<file path="config.mk">
export PLATFORM = asap7
export DESIGN_NAME = input_streamer
export DESIGN_NICKNAME = d
export VERILOG_FILES = /design/src/rtl/image_pkg.sv /design/src/rtl/raster_addr_gen.sv /design/src/rtl/input_streamer.sv
export SDC_FILE = /design/constraint.sdc
export NUM_CORES = 1
export LEC_CHECK = 0
export ABC_AREA = 0
export BUFFER_PORTS_ARGS = -buffer_cell BUFx2_ASAP7_75t_R
export CAP_MARGIN = 40
export CORE_MARGIN = 1.5
export CORE_UTILIZATION = 45
export CORNER = TC
export DETAILED_ROUTE_END_ITERATION = 6
export GPL_TIMING_DRIVEN = 1
export PLACE_DENSITY = 0.69
export SETUP_SLACK_MARGIN = 30.0
export SLEW_MARGIN = 5
export SYNTH_ARGS = -nofsm -noshare
export SYNTH_HDL_FRONTEND = slang
export SYNTH_SLANG_ARGS = --single-unit
</file>
<file path="constraint.sdc">
# times in ps, capacitances in fF
create_clock -name clock -period 290 [get_ports clock]
set_input_delay 29 -clock clock [delete_from_list [all_inputs] [get_ports clock]]
set_output_delay 29 -clock clock [all_outputs]
set_load 2 [all_outputs]
</file>
<file path="src/rtl/image_pkg.sv">
// Shared pixel/image definitions for the resizing pipeline: default frame
// geometry, 24-bit BMP pixel packing and the streamer FSM state encoding.
package image_pkg;

    localparam int DEF_WIDTH  = 384;
    localparam int DEF_HEIGHT = 256;

    localparam int PIX_W = 24;
    localparam int CH_W  = 8;
    localparam int R_LSB = 0;
    localparam int G_LSB = 8;
    localparam int B_LSB = 16;

    // Field order mirrors the BMP word layout, so a pixel_t cast of the raw word is exact.
    typedef struct packed {
        logic [CH_W-1:0] b;
        logic [CH_W-1:0] g;
        logic [CH_W-1:0] r;
    } pixel_t;

    typedef enum logic [2:0] {
        ST_IDLE,
        ST_DELAY,
        ST_READ,
        ST_BLANK,
        ST_FLUSH,
        ST_DONE
    } state_t;

    function automatic pixel_t unpack_pixel(input logic [PIX_W-1:0] word);
        pixel_t p;
        p.r = word[R_LSB +: CH_W];
        p.g = word[G_LSB +: CH_W];
        p.b = word[B_LSB +: CH_W];
        return p;
    endfunction

endpackage

</file>
<file path="src/rtl/raster_addr_gen.sv">
// Bottom-up raster walker: row/col counters, row base register and the
// inter-line blank counter, producing the word address of the next pixel.
module raster_addr_gen #(
    parameter int WIDTH  = 384,
    parameter int HEIGHT = 256,
    parameter int HBLANK = 0,
    parameter int ADDR_W = $clog2(WIDTH*HEIGHT)
) (
    input  logic              clock,
    input  logic              reset,
    input  logic              restart,
    input  logic              step,
    input  logic              blank_clr,
    input  logic              blank_inc,
    output logic [ADDR_W-1:0] addr,
    output logic              last_col,
    output logic              last_row,
    output logic              blank_last
);

    localparam int COL_W = (WIDTH  > 1) ? $clog2(WIDTH)  : 1;
    localparam int ROW_W = (HEIGHT > 1) ? $clog2(HEIGHT) : 1;
    localparam int BLK_W = (HBLANK > 1) ? $clog2(HBLANK) : 1;

    localparam logic [ADDR_W-1:0] TOP    = ADDR_W'((HEIGHT-1)*WIDTH);
    localparam logic [ADDR_W-1:0] STRIDE = ADDR_W'(WIDTH);

    logic [COL_W-1:0]  col;
    logic [ROW_W-1:0]  row;
    logic [ADDR_W-1:0] base;
    logic [BLK_W-1:0]  bcnt;

    assign last_col   = (32'(col)  == WIDTH  - 1);
    assign last_row   = (32'(row)  == HEIGHT - 1);
    assign blank_last = (32'(bcnt) == HBLANK - 1);

    // addr is kept equal to base+col incrementally, so no adder on the row path
    always_ff @(posedge clock or negedge reset) begin
        if (!reset) begin
            col  <= '0;
            row  <= '0;
            base <= TOP;
            addr <= '0;
        end else if (restart) begin
            col  <= '0;
            row  <= '0;
            base <= TOP;
            addr <= TOP;
        end else if (step && !(last_col && last_row)) begin
            if (last_col) begin
                col  <= '0;
                row  <= row + ROW_W'(1);
                base <= base - STRIDE;
                addr <= base - STRIDE;
            end else begin
                col  <= col + COL_W'(1);
                addr <= addr + ADDR_W'(1);
            end
        end
    end

    always_ff @(posedge clock or negedge reset) begin
        if (!reset) begin
            bcnt <= '0;
        end else if (blank_clr) begin
            bcnt <= '0;
        end else if (blank_inc) begin
            bcnt <= bcnt + BLK_W'(1);
        end
    end

endmodule

</file>
<file path="src/rtl/input_streamer.sv">
// Streams a bottom-up BMP pixel array top-down, one pixel per cycle, with
// programmable start delay and inter-line blanking; 2-cycle read/output pipe.
module input_streamer
    import image_pkg::*;
#(
    parameter int WIDTH       = DEF_WIDTH,
    parameter int HEIGHT      = DEF_HEIGHT,
    parameter int START_DELAY = 4,
    parameter int HBLANK      = 0,
    parameter int ADDR_W      = $clog2(WIDTH*HEIGHT)
) (
    input  logic              clock,
    input  logic              reset,
    input  logic              start,
    output logic [ADDR_W-1:0] mem_addr,
    output logic              mem_rden,
    input  logic [PIX_W-1:0]  mem_rdata,
    output logic [CH_W-1:0]   r,
    output logic [CH_W-1:0]   g,
    output logic [CH_W-1:0]   b,
    output logic              horizontal_sync,
    output logic              done
);

    // One counter serves both the start delay and the 2-cycle flush.
    localparam int CNT_MAX = (START_DELAY > 2) ? START_DELAY : 2;
    localparam int CNT_W   = $clog2(CNT_MAX + 1);

    state_t           state;
    logic [CNT_W-1:0] cnt;
    logic             restart, step, blank_clr, blank_inc;
    logic             last_col, last_row, blank_last;
    logic             rd_valid;
    pixel_t           pix;

    always_comb begin
        restart   = 1'b0;
        step      = 1'b0;
        blank_clr = 1'b0;
        blank_inc = 1'b0;
        case (state)
            ST_IDLE, ST_DONE: restart = start;
            ST_READ: begin
                step      = 1'b1;
                blank_clr = last_col;
            end
            ST_BLANK: blank_inc = !blank_last;
            default: ;
        endcase
    end

    raster_addr_gen #(
        .WIDTH  (WIDTH),
        .HEIGHT (HEIGHT),
        .HBLANK (HBLANK),
        .ADDR_W (ADDR_W)
    ) u_addr_gen (
        .clock      (clock),
        .reset      (reset),
        .restart    (restart),
        .step       (step),
        .blank_clr  (blank_clr),
        .blank_inc  (blank_inc),
        .addr       (mem_addr),
        .last_col   (last_col),
        .last_row   (last_row),
        .blank_last (blank_last)
    );

    // mem_rden is registered alongside every transition into or out of READ
    always_ff @(posedge clock or negedge reset) begin
        if (!reset) begin
            state    <= ST_IDLE;
            mem_rden <= 1'b0;
            done     <= 1'b0;
            cnt      <= '0;
        end else begin
            case (state)
                ST_IDLE, ST_DONE: begin
                    if (start) begin
                        done <= 1'b0;
                        cnt  <= '0;
                        if (START_DELAY == 0) begin
                            state    <= ST_READ;
                            mem_rden <= 1'b1;
                        end else begin
                            state <= ST_DELAY;
                        end
                    end
                end
                ST_DELAY: begin
                    if (cnt == CNT_W'(START_DELAY - 1)) begin
                        state    <= ST_READ;
                        mem_rden <= 1'b1;
                    end else begin
                        cnt <= cnt + CNT_W'(1);
                    end
                end
                ST_READ: begin
                    if (last_col) begin
                        if (last_row) begin
                            state    <= ST_FLUSH;
                            mem_rden <= 1'b0;
                            cnt      <= '0;
                        end else if (HBLANK > 0) begin
                            state    <= ST_BLANK;
                            mem_rden <= 1'b0;
                        end
                    end
                end
                ST_BLANK: begin
                    if (blank_last) begin
                        state    <= ST_READ;
                        mem_rden <= 1'b1;
                    end
                end
                ST_FLUSH: begin
                    if (cnt == CNT_W'(1)) begin
                        state <= ST_DONE;
                        done  <= 1'b1;
                    end else begin
                        cnt <= cnt + CNT_W'(1);
                    end
                end
                default: begin
                    state    <= ST_IDLE;
                    mem_rden <= 1'b0;
                end
            endcase
        end
    end

    always_ff @(posedge clock or negedge reset) begin
        if (!reset) begin
            rd_valid        <= 1'b0;
            horizontal_sync <= 1'b0;
            pix             <= '0;
        end else begin
            rd_valid        <= mem_rden;
            horizontal_sync <= rd_valid;
            if (rd_valid) begin
                pix <= unpack_pixel(mem_rdata);
            end
        end
    end

    assign r = pix.r;
    assign g = pix.g;
    assign b = pix.b;

endmodule

</file>
==> flow_summary.toml, run 1 <==
[timing]
slew_viol_final = 0
setup_viol = 19
setup_ws_ps = -17.1
min_period_ps = 307
fmax_ghz = 3.26
setup_tns_ps = -151
hold_viol_final = 0
grt_setup_unrepaired = "yes"
timing.final.crit_share_pct = 106
skew_ps = 4.59
slew_headroom_pct = 47.8
max_slew.worst_pin.slew_ps = 167

[drt]
antenna_left = 0
wl_per_cell_microns = 1.88
viasPerCell = 6.51
route.vias.total = 5195
routed_wl_microns = 1500
wl_m3_microns = 731
drtPass1Iterations = 4
drt_iter0_drc = 144
wl_m4_microns = 171
drc = 0
wl_m2_microns = 553

[hold_path]
hp-class = "primary input to asynchronous set/reset pin"

[worst_setup_path]
crit_path_top_delay_cell = "DFFASRHQNx1"
crit_chain = "OR5x1 -> OR5x1 -> BUFx3 -> OR5x1 -> XOR2x2 -> AND2x2"
reg2reg_depth = 6
required_ps = 338
critPathKind = "flip-flop to flip-flop"
cp-end-kind = "flip-flop"
cp_max_fo = 5
cpPeakStageDelay_ps = 64
start_kind = "flip-flop"
arrival_ps = 355
crit_top_cell = "OR5x1"

[synthesis]
synthCells = 437
seq_area_frac_synth_pct = 47.2
avgSynthCellArea_sq_um = 0.143
netlist_top_cells_area = "DFFASRHQNx1, AO21x1, AND2x2"
ys_top_cells_by_count = "DFFASRHQNx1, INVx1, AO21x1, AND2x2, BUFx2"
async_flop_share_pct = 100
ys_ff_latch = 78
synthFlopType = "DFFASRHQNx1"
synth.most_common_cell = "DFFASRHQNx1"
yosysTopAreaCellShare_pct = 47.2
yosys_warnings = 1
synth_area_sq_um = 62.6
yosysUniqueCellTypes = 34
synth_top_cell_by_area = "DFFASRHQNx1"

[clock_network]
cts_max_path_buffers = 2
cts_root_buf = "BUFx4"
clock-sinks = 78
path_clk_slew_ps = 26
worst_skew_pair.late_latency_ps = 66
htree_levels = 3
cts_tree = "done"
numCtsBuffers = 9

[final_layout]
drive_gt1_share_pct = 45.1
final_cells = 798
fin_util_pct = 63.4
fin_nets = 734
diodes = 0
syn_to_final_growth_pct = 38.3
fill_cells = 681

[pwr]
power_frac_seq_pct = 45.8
switching_share_pct = 30.7
p_sw_w = 0.000151
pwr-share-comb_pct = 10.1
power.internal_w = 0.000341
powerDensity_nw_per_um2 = 5680
ir_worst_vdd_uv = 2960
clock_power_share_pct = 44.1
p_leak_nw = 82.5

[global_routing]
overflow = 0
grt_max_degree = 42
grt_pass1_vias = 4864
grt_pass1_wl_microns = 2380
grt_util_all_layers_pct = 8.53

[floorplan]
dieArea_sq_um = 219
fp-row-count = 43
initial_core_util_pct = 45.8
die_h_microns = 14.8
dieWidth_microns = 14.8
num_io_pins = 71
coreArea_sq_um = 137

[placement]
finalWeightedCongestion = 0.565
dp_hpwl_microns = 1060
io_buffers = 70
place_ws_ps = -9.01
dp.cells = 702

[job]
cap_violations = 0

[run_status]
violations = "setup timing"
status = "finished, violations left"
-- critical path, delay by kind of cell (launching register included) --
kind | cells | cell delay (ps)
xor+xnor | 1 | 34
buf+inv | 1 | 28
flops | 1 | 64
simple gates | 4 | 163
-- cell families (layout without fill, tap and decap cells) --
| family | Yosys count | after routing | share of synthesized area [%] |
|---|---|---|---|
| DFF | 78 | 78 | 47.2 |
| buffers and inverters | 88 | 286 | 7.52 |
| other | 1 | 78 | 0.0699 |
| and+or+nand+nor | 136 | 136 | 20.4 |
| xor gates and xnor gates | 12 | 12 | 3.07 |
| AOI/OAI and AO/OA | 122 | 122 | 21.7 |
-- flip-flops by register name (all words and copies together), names as in the netlist --
register,count
u_addr_gen.addr,17
g,8
rd_valid,1
cnt,3
horizontal_sync,1
state,3
u_addr_gen.row,8
b,8
u_addr_gen.col,9
done,1
mem_rden,1
u_addr_gen.base,10
r,8
-- what timing repair did --
| item | in CTS | in global routing |
|---|---|---|
| cloned | 2 | 1 |
| setup buffers | 17 | 9 |
| setup endpoints to repair | 49 | 50 |
| pin swaps | 21 | 10 |
| gates resized for setup | 15 | 8 |
| hold buffers | 51 | 0 |
| endpoints found under the hold margin | 41 | 0 |
-- path summary, 6_finish.rpt --
path                                                from                              end  slack (ps)
min in group clock                         mem_rdata[12]                 g[4]$_DFFE_PN0P_          13
min reg2reg                             done$_DFFE_PN0P_                 done$_DFFE_PN0P_          58
min                                                reset  u_addr_gen.base[16]$_DFFE_PN1P_           7
max reg2reg                u_addr_gen.col[4]$_DFFE_PN0P_    u_addr_gen.row[5]$_DFFE_PN0P_         -17
max in group asynchronous                          reset                 done$_DFFE_PN0P_         209
max                        u_addr_gen.col[4]$_DFFE_PN0P_    u_addr_gen.row[5]$_DFFE_PN0P_         -17
-- power by group through the flow --
stage	sequential (W)	combinational, W	clock [W]
floorplan	0.000233	0.0000171	0
global route	0.000226	0.0000529	0.000230
global placement	0.000233	0.0000372	0
CTS	0.000226	0.0000492	0.000220
detailed placement	0.000233	0.0000375	0
finish	0.000226	0.0000495	0.000217
-- layout by cell type, fill, tap and decap left out, types with 3 or more instances in the layout --
cell / n
DFFASRHQNx1: 78
OR4x1: 12
OA211x2: 13
TIEHIx1: 78
NOR2x1: 13
XNOR2x2: 6
AND4x1: 5
AO32x1: 4
OAI22x1: 3
AO21x1: 46
OAI21x1: 13
AND5x1: 4
AOI21x1: 7
AOI211x1: 3
NOR2x2: 3
BUFx6f: 16
AOI22x1: 7
NAND2x1: 8
BUFx2: 122
AND2x2: 34
AO22x2: 4
INVx1: 66
OR5x1: 6
OR2x2: 7
OR3x1: 16
NAND2x2: 3
BUFx10: 3
XOR2x2: 6
BUFx3: 63
BUFx4: 9
OA21x2: 14
AND2x4: 3
AND3x1: 15
-- metal layers --
metal | share of wire [%] | vias up | GRT usage, %
M7 | 0 | - | 0
M6 | 0 | 0 | 0
M5 | 3.0 | 0 | 2.71
M4 | 11 | 47 | 1.87
M3 | 49 | 354 | 17.1
M2 | 37 | 2832 | 19.9
M1 | - | 1962 | -
-- final cells by class --
type	instances	area, sq um	share of cell area [%]
flip-flops and latches	78	29.6	34.1
multi-input cells	270	29.2	33.8
repair buffers	204	17.2	19.8
tie cells	78	3.41	3.94
inverters	66	2.89	3.33
well taps	86	2.51	2.90
clock buffers	11	1.33	1.53
clock inverters	5	0.481	0.556
-- stage by stage --
stage	power [W]	cell area [sq um]	hold slack (ps)
2_1_floorplan	0.000250	66.6	2.33
3_3_place_gp	0.000270	77.2	48.1
3_5_place_dp	0.000270	77.2	48.1
4_1_cts	0.000495	85.4	6.06
5_1_grt	0.000509	86.6	7.16
6_report	0.000492	86.6	6.98
Note: power is estimated with default switching activity, not from simulation.
==> inputs of run 2 (changes only) <==
--- a/config.mk
+++ b/config.mk
@@ -19,3 +19,5 @@
 export SYNTH_ARGS = -nofsm -noshare
 export SYNTH_HDL_FRONTEND = slang
+export SYNTH_HIERARCHICAL = 1
+export SYNTH_MINIMUM_KEEP_SIZE = 0
 export SYNTH_SLANG_ARGS = --single-unit
==> constraint.sdc (replaced) <==
# times in ps, capacitances in fF
create_clock -name clock -period 290 [get_ports clock]
set_input_delay 14.5 -clock clock [delete_from_list [all_inputs] [get_ports clock]]
set_output_delay 14.5 -clock clock [all_outputs]
set_load 2 [all_outputs]
==> flow_summary.toml, run 2 <==
[global_routing]
grt_pass1_wl_microns = 2370
grt_util_all_layers_pct = 8.06
grt_max_degree = 50
use_m3_pct = 16.5
grt_pass1_vias = 4963
m4_usage_pct = 1.84
busiest_layer = "M2"
overflow = 0
gr-usage-m2_pct = 18.1

[final_layout]
drive_gt1_share_pct = 46.5
largest_register = "u_addr_gen/addr"
largest_reg_flops = 17
final_cells = 852
final_common_cell = "BUFx2"
final_cell_mix = "BUFx2, DFFASRHQNx1, TIEHIx1, BUFx3, INVx1"
diodes = 0
fin_nets = 786
final_cell_area_sq_um = 89.8
syn_to_final_growth_pct = 37.9
top_regs = "u_addr_gen/addr: 17 flops, u_addr_gen/base: 10 flops, u_addr_gen/col: 9 flops"

[clock_network]
cts_max_path_buffers = 2
htree_levels = 3
cts_root_buf = "BUFx4"
path_clk_slew_ps = 24
clock-sinks = 78
worst_skew_pair.late_latency_ps = 65
numCtsBuffers = 9
cts_tree = "done"

[timing]
slew_headroom_pct = 46.8
timing.final.crit_share_pct = 119
skew_ps = 4.73
min_period_ps = 344
grt_setup_unrepaired = "yes"
slew_viol_final = 0
max_slew.worst_pin.slew_ps = 170
setup_ws_ps = -54.0
setup_viol = 51
fmax_ghz = 2.91
hold_viol_final = 0

[drt]
drc = 0
viasPerCell = 6.38
route.vias.total = 5436
routed_wl_microns = 1530
wl_per_cell_microns = 1.79
antenna_left = 0
drt_iter0_drc = 121
drtPass1Iterations = 4

[job]
cap_violations = 0

[pwr]
powerDensity_nw_per_um2 = 16500
p_leak_nw = 78.8
ir_worst_vdd_uv = 4200

[worst_setup_path]
cp_max_fo = 6
cp-end-kind = "flip-flop"
crit_path_top_delay_cell = "OR5x1"
r2r_end = "u_addr_gen/addr[10]$_DFFE_PN0P_"
r2r_start = "u_addr_gen/col[2]$_DFFE_PN0P_"
start_kind = "flip-flop"
arrival_ps = 391
cpPeakStageDelay_ps = 66
crit_chain = "OR4x1 -> OR5x1 -> BUFx3 -> BUFx6f -> BUFx4f -> OA21x2 -> OA211x2 -> AOI211x1"
reg2reg_slack_ps = -54
critPathKind = "flip-flop to flip-flop"
reg2reg_depth = 8
required_ps = 337

[hold_path]
hp-class = "primary input to flip-flop"
holdPathStages = 4
hold_start = "mem_rdata[13]"
hold-path-endpoint = "g[5]$_DFFE_PN0P_"

[placement]
place_area_sq_um = 80.4
io_buffers = 70
dp.cells = 747
finalWeightedCongestion = 0.554
place_ws_ps = -53.3
dp_hpwl_microns = 1080

[synthesis]
yosys_warnings = 33
synth_area_sq_um = 65.2
synthCells = 467
avgSynthCellArea_sq_um = 0.140

[run_status]
violations = "setup timing"
status = "finished, violations left"

[floorplan]
initial_core_util_pct = 45.8
fp-row-count = 44
die_h_microns = 15.0
dieWidth_microns = 15.0
coreArea_sq_um = 142
num_io_pins = 71
dieArea_sq_um = 226
[run 2: changes by cell type in the layout (fill, tap and decap cells not counted), moves of 5 or more]
cell     before  now
BUFx2       122  146
OA21x2       14   26
NAND2x1       8   19
AND2x2       34   42
BUFx3        63   71
NOR3x1        2    9
OR2x2         7   14
AO21x1       46   51
AOI22x1       7    2
[run 2: report_power, final]
| group | internal (W) | switching, W |
|---|---|---|
| sequential | 0.000404 | 0.0000467 |
| combinational | 0.000425 | 0.000403 |
| clock | 0.0000975 | 0.000107 |
[run 2: timing repair]
| item | 4_1_cts | 5_1_grt |
|---|---|---|
| endpoints found under the hold margin | 40 | 11 |
| setup buffers | 6 | 8 |
| gates resized for setup | 7 | 16 |
| pin swaps | 4 | 18 |
| hold buffers | 62 | 11 |
| setup endpoints to repair | 51 | 51 |
| cloned | 0 | 2 |
[run 2: layout make-up]
cell class,count,area (sq um)
Fill cell,740,52.6
Clock inverter,2,0.160
Tie cell,79,3.46
Multi-Input combinational cell,291,30.2
Inverter,69,3.08
Clock buffer,14,1.55
Sequential cell,78,29.6
Tap cell,88,2.57
Timing Repair Buffer,231,19.3
[run 2: worst max-delay path by stage]
| stage | startpoint | to | slack (ps) | cells past startpoint |
|---|---|---|---|---|
| global placement | u_addr_gen/col[0]$_DFFE_PN0P_ | u_addr_gen/row[4]$_DFFE_PN0P_ | -46 | 8 |
| global route | u_addr_gen/col[2]$_DFFE_PN0P_ | u_addr_gen/addr[10]$_DFFE_PN0P_ | -59 | 8 |
| floorplan | u_addr_gen/col[0]$_DFFE_PN0P_ | cnt[1]$_DFFE_PN0P_ | -88 | 10 |
| CTS | u_addr_gen/col[2]$_DFFE_PN0P_ | cnt[1]$_DFFE_PN0P_ | -48 | 8 |
| finish | u_addr_gen/col[2]$_DFFE_PN0P_ | u_addr_gen/addr[10]$_DFFE_PN0P_ | -54 | 8 |
| detailed placement | u_addr_gen/col[3]$_DFFE_PN0P_ | u_addr_gen/row[4]$_DFFE_PN0P_ | -53 | 8 |
[run 2: per-layer routing]
metal | wire length, microns | share of wire (%)
M2 | 586 | 38
M6 | 0 | 0
M4 | 139 | 9.1
M3 | 751 | 49
M7 | 0 | 0
M5 | 48 | 3.1
[run 2: critical path: cells and delay by family (launching register included)]
| kind | cells | cell delay [ps] |
|---|---|---|
| DFF | 1 | 63 |
| AOI/OAI and AO/OA | 3 | 75 |
| buffers and inverters | 3 | 73 |
| and+or+nand+nor | 2 | 111 |
[run 2: through the flow]
step                TNS (ps)  hold WS [ps]  power (W)  utilization (%)
floorplan              -1320         -12.2    0.00101                -
global placement       -1599          31.0    0.00120             56.5
detailed placement     -1855          31.2    0.00121             56.5
CTS                    -1273         0.241    0.00146             61.3
global route           -2399         0.133    0.00154             63.1
finish                 -2090          4.84    0.00148             63.1
==> inputs of run 3 (changes only) <==
Settings changed: PLACE_DENSITY 0.69 to 0.75, SYNTH_HIERARCHICAL 1 to default, SYNTH_MINIMUM_KEEP_SIZE 0 to default.
==> flow_summary.toml, run 3 (synthesis gave the netlist of run 1 again) <==
[run_status]
status = "finished, violations left"
violations = "setup timing"

[drt]
drt_iter0_drc = 82
wl_m3_microns = 742
route.vias.total = 5332
antenna_left = 0
viasPerCell = 6.48
wl_per_cell_microns = 1.83
wl_m4_microns = 144
wl_m2_microns = 565
drc = 0
routed_wl_microns = 1510
drtPass1Iterations = 4

[worst_setup_path]
arrival_ps = 368
crit_chain = "OR5x1 -> OR5x1 -> BUFx6f -> BUFx6f -> AO31x2 -> AO32x1 -> AO32x1"
required_ps = 351
start_kind = "flip-flop"
cp-end-kind = "flip-flop"
r2r_start = "u_addr_gen.col[4]$_DFFE_PN0P_"
path_buf_inv = 2
crit_start = "u_addr_gen.col[4]$_DFFE_PN0P_"
critPathKind = "flip-flop to flip-flop"
crit_path_top_delay_cell = "DFFASRHQNx1"
cp_max_fo = 6
critPathTopFamily = "simple AND/OR/NAND/NOR gates"
cpPeakStageDelay_ps = 64

[final_layout]
largest_reg_flops = 17
final_cell_area_sq_um = 88.0
largest_register = "u_addr_gen.addr"
drive_gt1_share_pct = 47.2
syn_to_final_growth_pct = 40.5
fin_nets = 759
diodes = 0
top_regs = "u_addr_gen.addr: 17 flops, u_addr_gen.base: 10 flops, u_addr_gen.col: 9 flops"
final_common_cell = "BUFx2"
final_cell_mix = "BUFx2, DFFASRHQNx1, TIEHIx1, BUFx3, INVx1"

[timing]
hold_viol_final = 0
grt_setup_unrepaired = "yes"
setup_ws_ps = -16.7
slew_headroom_pct = 49.4
min_period_ps = 307
max_slew.worst_pin.slew_ps = 162
fmax_ghz = 3.26
slew_viol_final = 0
setup_viol = 23
skew_ps = 4.99
timing.final.crit_share_pct = 106

[global_routing]
grt_pass1_vias = 4941
grt_util_all_layers_pct = 8.49
overflow = 0
grt_max_degree = 52
grt_pass1_wl_microns = 2380

[placement]
place_ws_ps = -11.6
io_buffers = 70
place_area_sq_um = 77.4
dp_hpwl_microns = 1020
finalWeightedCongestion = 0.555

[hold_path]
hp-class = "primary input to asynchronous set/reset pin"

[clock_network]
htree_levels = 3
path_clk_slew_ps = 27
clock-sinks = 78
cts_root_buf = "BUFx4"
cts_max_path_buffers = 2
worst_skew_pair.late_latency_ps = 65
cts_tree = "done"
numCtsBuffers = 9

[floorplan]
initial_core_util_pct = 45.8
fp-row-count = 43
num_io_pins = 71
dieWidth_microns = 14.8
die_h_microns = 14.8
dieArea_sq_um = 219
coreArea_sq_um = 137

[pwr]
ir_worst_vdd_uv = 2670
p_leak_nw = 82.9
powerDensity_nw_per_um2 = 5480

[job]
cap_violations = 0
run 3: layer usage:
layer / vias to the layer above / global-route usage (%) / share of wire (%)
M6: 0 / 0 / 0
M1: 2015 / - / -
M2: 2890 / 19.4 / 38
M3: 375 / 17.5 / 49
M4: 52 / 2.19 / 9.6
M5: 0 / 2.27 / 3.5
M7: - / 0 / 0
run 3: metrics by stage:
| step | hold WS [ps] | total power [W] | util (%) | std cells | TNS, ps |
|---|---|---|---|---|---|
| 2_1_floorplan | -12.2 | 0.000250 | - | 514 | -550 |
| 3_3_place_gp | 36.1 | 0.000270 | 56.7 | 705 | -59.4 |
| 3_5_place_dp | 35.1 | 0.000270 | 56.7 | 705 | -81.6 |
| 4_1_cts | 0.289 | 0.000482 | 63.7 | 815 | -122 |
| 5_1_grt | 9.92 | 0.000498 | 64.4 | 823 | -281 |
| 6_report | 8.86 | 0.000483 | 64.4 | 823 | -176 |
run 3: report_power, final:
group          internal, W  total (W)  switching [W]
Combinational    0.0000261  0.0000553      0.0000291
Clock            0.0000786   0.000201       0.000123
Sequential        0.000224   0.000226     0.00000150
run 3: final timing paths:
kind | to | slack, ps | cells past startpoint
min reg2reg | done$_DFFE_PN0P_ | 59 | 1
max in group asynchronous | u_addr_gen.base[13]$_DFFE_PN1P_ | 196 | 5
min in group clock | g[4]$_DFFE_PN0P_ | 16 | 5
min | u_addr_gen.addr[8]$_DFFE_PN0P_ | 9 | 5
max | u_addr_gen.addr[15]$_DFFE_PN0P_ | -17 | 7
max reg2reg | u_addr_gen.addr[15]$_DFFE_PN0P_ | -17 | 7
run 3: final cells by class:
cell class,instances,area (sq um)
multi-input cells,272,29.5
clock inverters,6,0.554
flip-flops and latches,78,29.6
fillers,640,48.7
inverters,66,2.89
repair buffers,227,18.5
tie cells,78,3.41
well taps,86,2.51
clock buffers,10,1.09
run 3: worst register-to-register path: stages, from the launching register on:
cell	delay, ps
DFFASRHQNx1	64
OR5x1	54
OR5x1	56
BUFx6f	30
BUFx6f	21
AO31x2	21
AO32x1	28
AO32x1	29
run 3: what timing repair did:
action                                  in CTS  in global routing
endpoints found under the setup margin      47                 51
endpoints found under the hold margin       43                  1
setup buffers                               16                  7
gates resized for setup                     11                  6
cloned                                       3                  0
pin swaps                                   26                 10
hold buffers                                75                  1
